===== config.mk =====
export PLATFORM = ihp-sg13g2
export DESIGN_NAME = ring_arbiter
export DESIGN_NICKNAME = d
export VERILOG_FILES = /design/src/rtl/ring_arbiter.sv
export SDC_FILE = /design/constraint.sdc
export NUM_CORES = 1
export LEC_CHECK = 0
export BUFFER_PORTS_ARGS = -buffer_cell sg13g2_buf_4
export CORE_MARGIN = 17
export CORE_UTILIZATION = 56
export CTS_CLUSTER_DIAMETER = 100
export DETAILED_ROUTE_END_ITERATION = 7
export GPL_TIMING_DRIVEN = 0
export PLACE_DENSITY_LB_ADDON = 0.1
export SETUP_SLACK_MARGIN = 0.02
export SLEW_MARGIN = 40
export SYNTH_ARGS = -nofsm -noshare
export SYNTH_HDL_FRONTEND = slang
export SYNTH_SLANG_ARGS = --single-unit

===== constraint.sdc =====
create_clock -name clk -period 1.2 [get_ports clk]
set_input_delay 0.24 -clock clk [delete_from_list [all_inputs] [get_ports clk]]
set_output_delay 0.24 -clock clk [all_outputs]
set_load 0.02 [all_outputs]

===== src/rtl/ring_arbiter.sv =====
// Round-robin arbiter granting ring-transmit access to one port at a time,
// with a per-tenure hold limit and a drain gap between consecutive owners.
`timescale 1ns/1ps

module ring_arbiter #(
  parameter int NUM_PORTS = 4,
  parameter int MAX_HOLD  = 255,
  parameter int GAP_CYC   = 1
) (
  input  logic                         clk,
  input  logic                         reset_n,
  input  logic [NUM_PORTS-1:0]         rarb_req,
  input  logic [NUM_PORTS-1:0]         port_en,
  output logic [NUM_PORTS-1:0]         rarb_ack,
  output logic                         grant_vld,
  output logic [$clog2(NUM_PORTS)-1:0] grant_id,
  output logic                         arb_timeout,
  output logic [1:0]                   arb_state
);

  localparam int IDW = $clog2(NUM_PORTS);
  localparam int HCW = $clog2(MAX_HOLD + 1);

  localparam logic [1:0] ST_IDLE  = 2'd0;
  localparam logic [1:0] ST_GRANT = 2'd1;
  localparam logic [1:0] ST_GAP   = 2'd2;

  // Handshake: rarb_req is a level held for the whole frame; rarb_ack rises
  // one cycle after an accepted request and falls one cycle after the request
  // (masked by port_en) drops or the hold limit is reached.

  logic [1:0]           state;
  logic [IDW-1:0]       last;
  logic [HCW-1:0]       hold_cnt;
  logic [3:0]           gap_cnt;

  logic [NUM_PORTS-1:0] eff_req;
  logic                 pick_found;
  logic [IDW-1:0]       pick_id;
  logic [IDW:0]         scan_idx;
  logic [NUM_PORTS-1:0] pick_onehot;
  logic                 own_req;
  logic                 hold_expired;

  assign eff_req      = rarb_req & port_en;
  assign own_req      = eff_req[grant_id];
  assign hold_expired = (hold_cnt == HCW'(MAX_HOLD - 1));
  assign pick_onehot  = NUM_PORTS'(1) << pick_id;
  assign arb_state    = state;

  // Scan upward from the port after the last winner, wrapping at NUM_PORTS.
  always_comb begin
    pick_found = 1'b0;
    pick_id    = '0;
    scan_idx   = '0;
    for (int k = 1; k <= NUM_PORTS; k++) begin
      scan_idx = {1'b0, last} + (IDW+1)'(k);
      if (scan_idx >= (IDW+1)'(NUM_PORTS)) begin
        scan_idx = scan_idx - (IDW+1)'(NUM_PORTS);
      end
      if (!pick_found && eff_req[scan_idx[IDW-1:0]]) begin
        pick_found = 1'b1;
        pick_id    = scan_idx[IDW-1:0];
      end
    end
  end

  always_ff @(posedge clk or negedge reset_n) begin
    if (!reset_n) begin
      state       <= ST_IDLE;
      rarb_ack    <= '0;
      grant_vld   <= 1'b0;
      grant_id    <= '0;
      arb_timeout <= 1'b0;
      last        <= IDW'(NUM_PORTS - 1);
      hold_cnt    <= '0;
      gap_cnt     <= '0;
    end else begin
      arb_timeout <= 1'b0;
      case (state)
        ST_IDLE: begin
          if (pick_found) begin
            state     <= ST_GRANT;
            rarb_ack  <= pick_onehot;
            grant_vld <= 1'b1;
            grant_id  <= pick_id;
            last      <= pick_id;
            hold_cnt  <= '0;
          end
        end
        ST_GRANT: begin
          if (hold_cnt != HCW'(MAX_HOLD)) begin
            hold_cnt <= hold_cnt + 1'b1;
          end
          if (!own_req || hold_expired) begin
            rarb_ack    <= '0;
            grant_vld   <= 1'b0;
            // A drop in the expiry cycle is an ordinary release, not a timeout.
            arb_timeout <= own_req;
            if (GAP_CYC > 0) begin
              gap_cnt <= 4'(GAP_CYC - 1);
              state   <= ST_GAP;
            end else begin
              state <= ST_IDLE;
            end
          end
        end
        ST_GAP: begin
          if (gap_cnt == 4'd0) begin
            state <= ST_IDLE;
          end else begin
            gap_cnt <= gap_cnt - 1'b1;
          end
        end
        default: begin
          state     <= ST_IDLE;
          rarb_ack  <= '0;
          grant_vld <= 1'b0;
        end
      endcase
    end
  end

endmodule


# Yosys cells after proc, flatten, opt, wreduce, memory -nomap -nowiden
# Index checks and enable logic that the tools add are counted.
[word_totals]
reg_bits = 24
input_bits = 10
out_inout_bits = 10
elab_cells = 95
[op_classes]
add_sub_neg = 10
magnitude_cmp = 9
eq_ne = 9
shift = 1
n_mux = 39
n_bitwise = 2
n_reduce_logical = 17
[ops]
columns = ["op", "n"]
rows = [
  ["2-bit 2-to-1 mux", 11],
  ["8-bit 2-to-1 mux", 2],
  ["8-bit case mux with 2 select lines", 1],
  ["2-bit by 3-bit less-than comparator with 1-bit output, second input constant", 5],
  ["1-bit 2-to-1 mux", 13],
  ["3-bit >= comparator, second input constant", 4],
  ["4-bit 2-to-1 mux", 3],
  ["4-bit case mux with 3 select lines", 1],
  ["3-bit AND reduction", 4],
  ["1-bit binary-select mux with 2-bit select", 5],
  ["2-bit != test, second input constant", 5],
  ["8-bit by 1-bit adder with 8-bit output, second input constant", 1],
  ["8-bit == test, second input constant", 1],
  ["8-bit != test, second input constant", 1],
  ["4-bit case mux with 2 select lines", 1],
  ["2-bit by 1-bit subtractor with 2-bit output, second input constant", 4],
  ["2-bit by 2-bit adder with 3-bit output, second input constant", 2],
  ["2-bit case mux with 3 select lines", 1],
  ["4-bit bitwise AND", 1],
  ["1-bit logical NOT", 4],
  ["4-bit logical NOT", 1],
  ["2-bit nonzero test", 2],
  ["1-bit by 2-bit << shifter with 4-bit output, first input constant", 1],
  ["4-bit by 1-bit subtractor with 4-bit output, second input constant", 1],
  ["10 further kinds", 12],
]

# Longest topological paths before layout
[logic_depth]
word_depth = 18
mapped_depth = 5

# Worst setup path after synthesis
# Ideal clock, no wire load.
[synth_path]
kind = "register -> register"
start = "reg grant_id[0]"
end = "reg gap_cnt[1]"
setup_time_ns = 0.117
arrival_ns = 0.941
required_ns = 1.083
path_slack_ns = 0.142
path_stages_with_launch = 5
n_path_buf = 0
cell_sequence = "dfrbpq_1 > mux4_1 > o21ai_1 > mux2_1 > a21o_1"
[synth_via]
elab_chain_len = 6
[synth_rtl]
columns = ["element", "line", "text"]
rows = [
  ["start: declaration", "16", "output logic [$clog2(NUM_PORTS)-1:0] grant_id,"],
  ["start signal: assignment", "86", "grant_id <= pick_id;"],
  ["1-bit binary-select mux with 2-bit select", "46", "assign own_req = eff_req[grant_id];"],
  ["1-bit 2-to-1 mux (implied by the code)", "46", ""],
  ["1-bit logical NOT", "95", "if (!own_req || hold_expired) begin"],
  ["1-bit logical OR", "95", ""],
  ["2-bit != test (no source line)", "-", ""],
  ["3-bit AND reduction (no source line)", "-", ""],
  ["end signal: assignment", "101", "gap_cnt <= 4'(GAP_CYC - 1);"],
  ["end signal: assignment", "112", "gap_cnt <= gap_cnt - 1'b1;"],
  ["end: declaration", "35", "logic [3:0] gap_cnt;"],
]
# No other way between the ends. The select of a mux whose other input is x is not followed.
# A chain may end at the register's enable or synchronous reset.

# Worst setup path in the final report
[layout_path]
start = "reg hold_cnt[4]"
end = "reg gap_cnt[1]"
[layout_via]
elab_chain_len = 4
[layout_rtl]
columns = ["element", "line", "text"]
rows = [
  ["start: declaration", "34", "logic [HCW-1:0] hold_cnt;"],
  ["start signal: assignment", "93", "hold_cnt <= hold_cnt + 1'b1;"],
  ["8-bit == test", "47", "assign hold_expired = (hold_cnt == HCW'(MAX_HOLD - 1));"],
  ["1-bit logical OR", "95", ""],
  ["2-bit != test (no source line)", "-", ""],
  ["3-bit AND reduction (no source line)", "-", ""],
]
# No other way between the ends.

==> impl_metrics.yaml <==
global_routing:
  grtUsageTotal_pct: 6.71
  grt_pass1_wl_um: 6730
  grtUsagemetal2_pct: 18.9
  grt.metal4_usage_pct: 0.426
  top_usage_layer: "Metal2"
  use_metal3_pct: 8.98
  grt.overflow.total: 0
  antenna_found_initial: 0
  grt_start_max_net_pins: 9
  grt_pass1_vias: 1103
critical_path:
  path_class: "flop to flop"
  max_stage_delay_ps: 230
  slowest_stage: "dfrbpq_2"
  critPathBufInv: 0
  arrival_ps: 1210
  crit_family: "simple AND/OR/NAND/NOR gates"
  end_kind: "flop"
  crit_chain: "and4_2, and4_1, o21ai_1, mux2_1, a21o_1"
  critPathLaunchType: "flop"
  path_max_fanout: 4
  cp.required_ps: 1280
route:
  wl_metal4_um: 283
  drc: 0
  postRouteWirelength_um: 4190
  first_pass_iters: 4
  first_iter_violations: 92
  num_vias: 1108
  via_per_inst: 6.52
  routedWlPerCell_um: 24.6
  wl_metal3_um: 1560
  wl_metal2_um: 2340
  postRouteAntennaNets: 0
sta:
  slew_viol_final: 0
  drv_fanout: 0
  fin_crit_sh_pct: 93.8
  worst_slew_pin_slew_ps: 248
  hold_viol_final: 0
  fmax_mhz: 888
  rsz0062_at_grt: "yes"
  relSlewSlack_pct: 90.1
  setup_viol: 0
  finalCriticalPeriod_ps: 1130
  finClkSkew_ps: 5.08
synthesis:
  yosysTopAreaCell: "dfrbpq_1"
  yosysWarnings: 1
  syn_inst: 130
  ys_seq_area_share_pct: 53.1
  synth_top_area_share_pct: 53.1
  synthesis.area_sq_mm: 0.00222
  ys_types: 31
  syn_nets: 140
  synth_area_leaders: "dfrbpq_1 53%, o21ai_1 7.4%, nand2_1 3.9%"
  synth_ff_type: "dfrbpq_1"
  ys_seq_elements: 24
  syn_avg_cell_area_sq_um: 17.0
power_and_ir_drop:
  total_power_uw: 2580
  vdd_drop_max_mv: 8.71
  power_per_cell_area_mw_per_mm2: 967
  power_leakage_uw: 0.0847
run_status:
  status: "finished clean"
finish:
  n_fill_cell: 178
  areaGrowthSynthToFinish_pct: 20.6
  nNetsFinal: 182
  antenna_cells: 0
  layout-drive-gt1-share_pct: 21.2
  final_cells: 170
floorplan:
  fp.dieH_um: 96.9
  core.rowCount: 16
  die_width_um: 96.9
  taps: 0
  coreArea_sq_mm: 0.00377
  num_io_pins: 20
  start_util_pct: 58.7
  die-area_sq_mm: 0.00939
cts:
  cts_made_buffers: 5
  cts_tree: "built"
  clockBufferDepth: 2
  clkTransAtPathRegs_ps: 70
  cts_root_buf: "buf_2"
  cts_sinks: 24
  clock_latency_ps: 190
  ctsHtreeMaxLevel: 2
job:
  cap_viol_max_count: 0
hold_path:
  hold_path.class: "flop to flop"
place:
  dpl.cell_count: 155
  port_buffers: 19
  gp_congestion: 0.462
  dp_hpwl_um: 3140
-- worst paths after layout --
check | startpoint | end | slack [ps] | cells past startpoint
hold / removal | gap_cnt[3] | gap_cnt[3] | 290 | 1
min in group asynchronous | reset_n | hold_cnt[3] | 480 | 3
setup / recovery | hold_cnt[4] | gap_cnt[1] | 70 | 5
max in group asynchronous | reset_n | arb_timeout | 570 | 3
setup reg to reg | hold_cnt[4] | gap_cnt[1] | 70 | 5
hold reg to reg | gap_cnt[3] | gap_cnt[3] | 290 | 1
-- metrics by stage --
stage	setup WS, ps	instance area [sq um]	util, %	hold WS (ps)	TNS (ps)
3_5_place_dp	-112	2530	67.2	272	-222
6_report	74.1	2670	70.8	290	0
4_1_cts	22.1	2590	68.8	293	0
5_1_grt	0.206	2670	70.8	308	0
2_1_floorplan	142	2220	-	259	0
3_3_place_gp	-49.5	2490	66.0	269	-49.5
-- worst register-to-register path: cells and delay by family, from the launching register on --
kind | cells | stage delay (ps)
AOI/OAI and AO/OA | 2 | 250
and+or+nand+nor | 2 | 380
DFF | 1 | 230
muxes | 1 | 150
-- sequential cells by signal, summed over array words and instances (netlist names) --
| name | count |
|---|---|
| arb_state | 2 |
| arb_timeout | 1 |
| rarb_ack | 4 |
| hold_cnt | 8 |
| last | 2 |
| gap_cnt | 4 |
| grant_vld | 1 |
| grant_id | 2 |
-- timing repair --
item                       4_1_cts  5_1_grt
setup endpoints to repair        1       10
hold buffers                     0        0
setup buffers                    2        8
gates resized for setup          0        6
pin swaps                        1        4
-- cell type report --
class / count / area (sq um) / area share, %
plain buffers: 1 / 7.26 / 0.272
clock buffers: 5 / 45.4 / 1.70
inverters: 9 / 49.0 / 1.83
multi-input cells: 96 / 991 / 37.1
flip-flops and latches: 24 / 1180 / 44.3
repair buffers: 35 / 396 / 14.8
-- power by group --
part           internal [uW]  total (uW)  switching (uW)
Clock                   83.5         238             155
Combinational            387         816             429
Sequential              1380        1530             145
-- cell usage after synthesis (3+ instances only) --
library cell / instances
dfrbpq_1: 24
o21ai_1: 18
nand2_1: 12
inv_1: 9
nor2_1: 9
a21oi_1: 8
nand3_1: 6
and2_1: 4
and3_1: 3
nand4_1: 3
nor2b_1: 3
nor3_1: 3
-- cells in the final DEF, fill, tap and decap left out, drive strengths merged, types with 3 or more instances in the layout --
| cell | count |
|---|---|
| nor3 | 4 |
| and3 | 3 |
| buf | 41 |
| a21oi | 9 |
| nor2 | 9 |
| o21ai | 18 |
| nand3 | 6 |
| and2 | 4 |
| nand2 | 13 |
| inv | 9 |
| dfrbpq | 24 |
| nand4 | 3 |
| nor2b | 4 |
-- kinds of logic (layout without fill, tap and decap cells) --
| family | Yosys count | in the layout | synth area share, % |
|---|---|---|---|
| AOI/OAI and AO/OA | 33 | 33 | 14.7 |
| xor gates and xnor gates | 4 | 4 | 2.62 |
| buffers and inverters | 10 | 50 | 2.54 |
| DFF | 24 | 24 | 53.1 |
| muxes | 3 | 3 | 3.36 |
| and+or+nand+nor | 56 | 56 | 23.7 |
-- routing by layer --
metal | vias up | part of all wire (%)
Metal2 | 507 | 56
Metal3 | 40 | 37
Metal5 | - | 0
Metal4 | 0 | 6.8
Metal1 | 561 | -
Power figures use the tool's default switching activity.
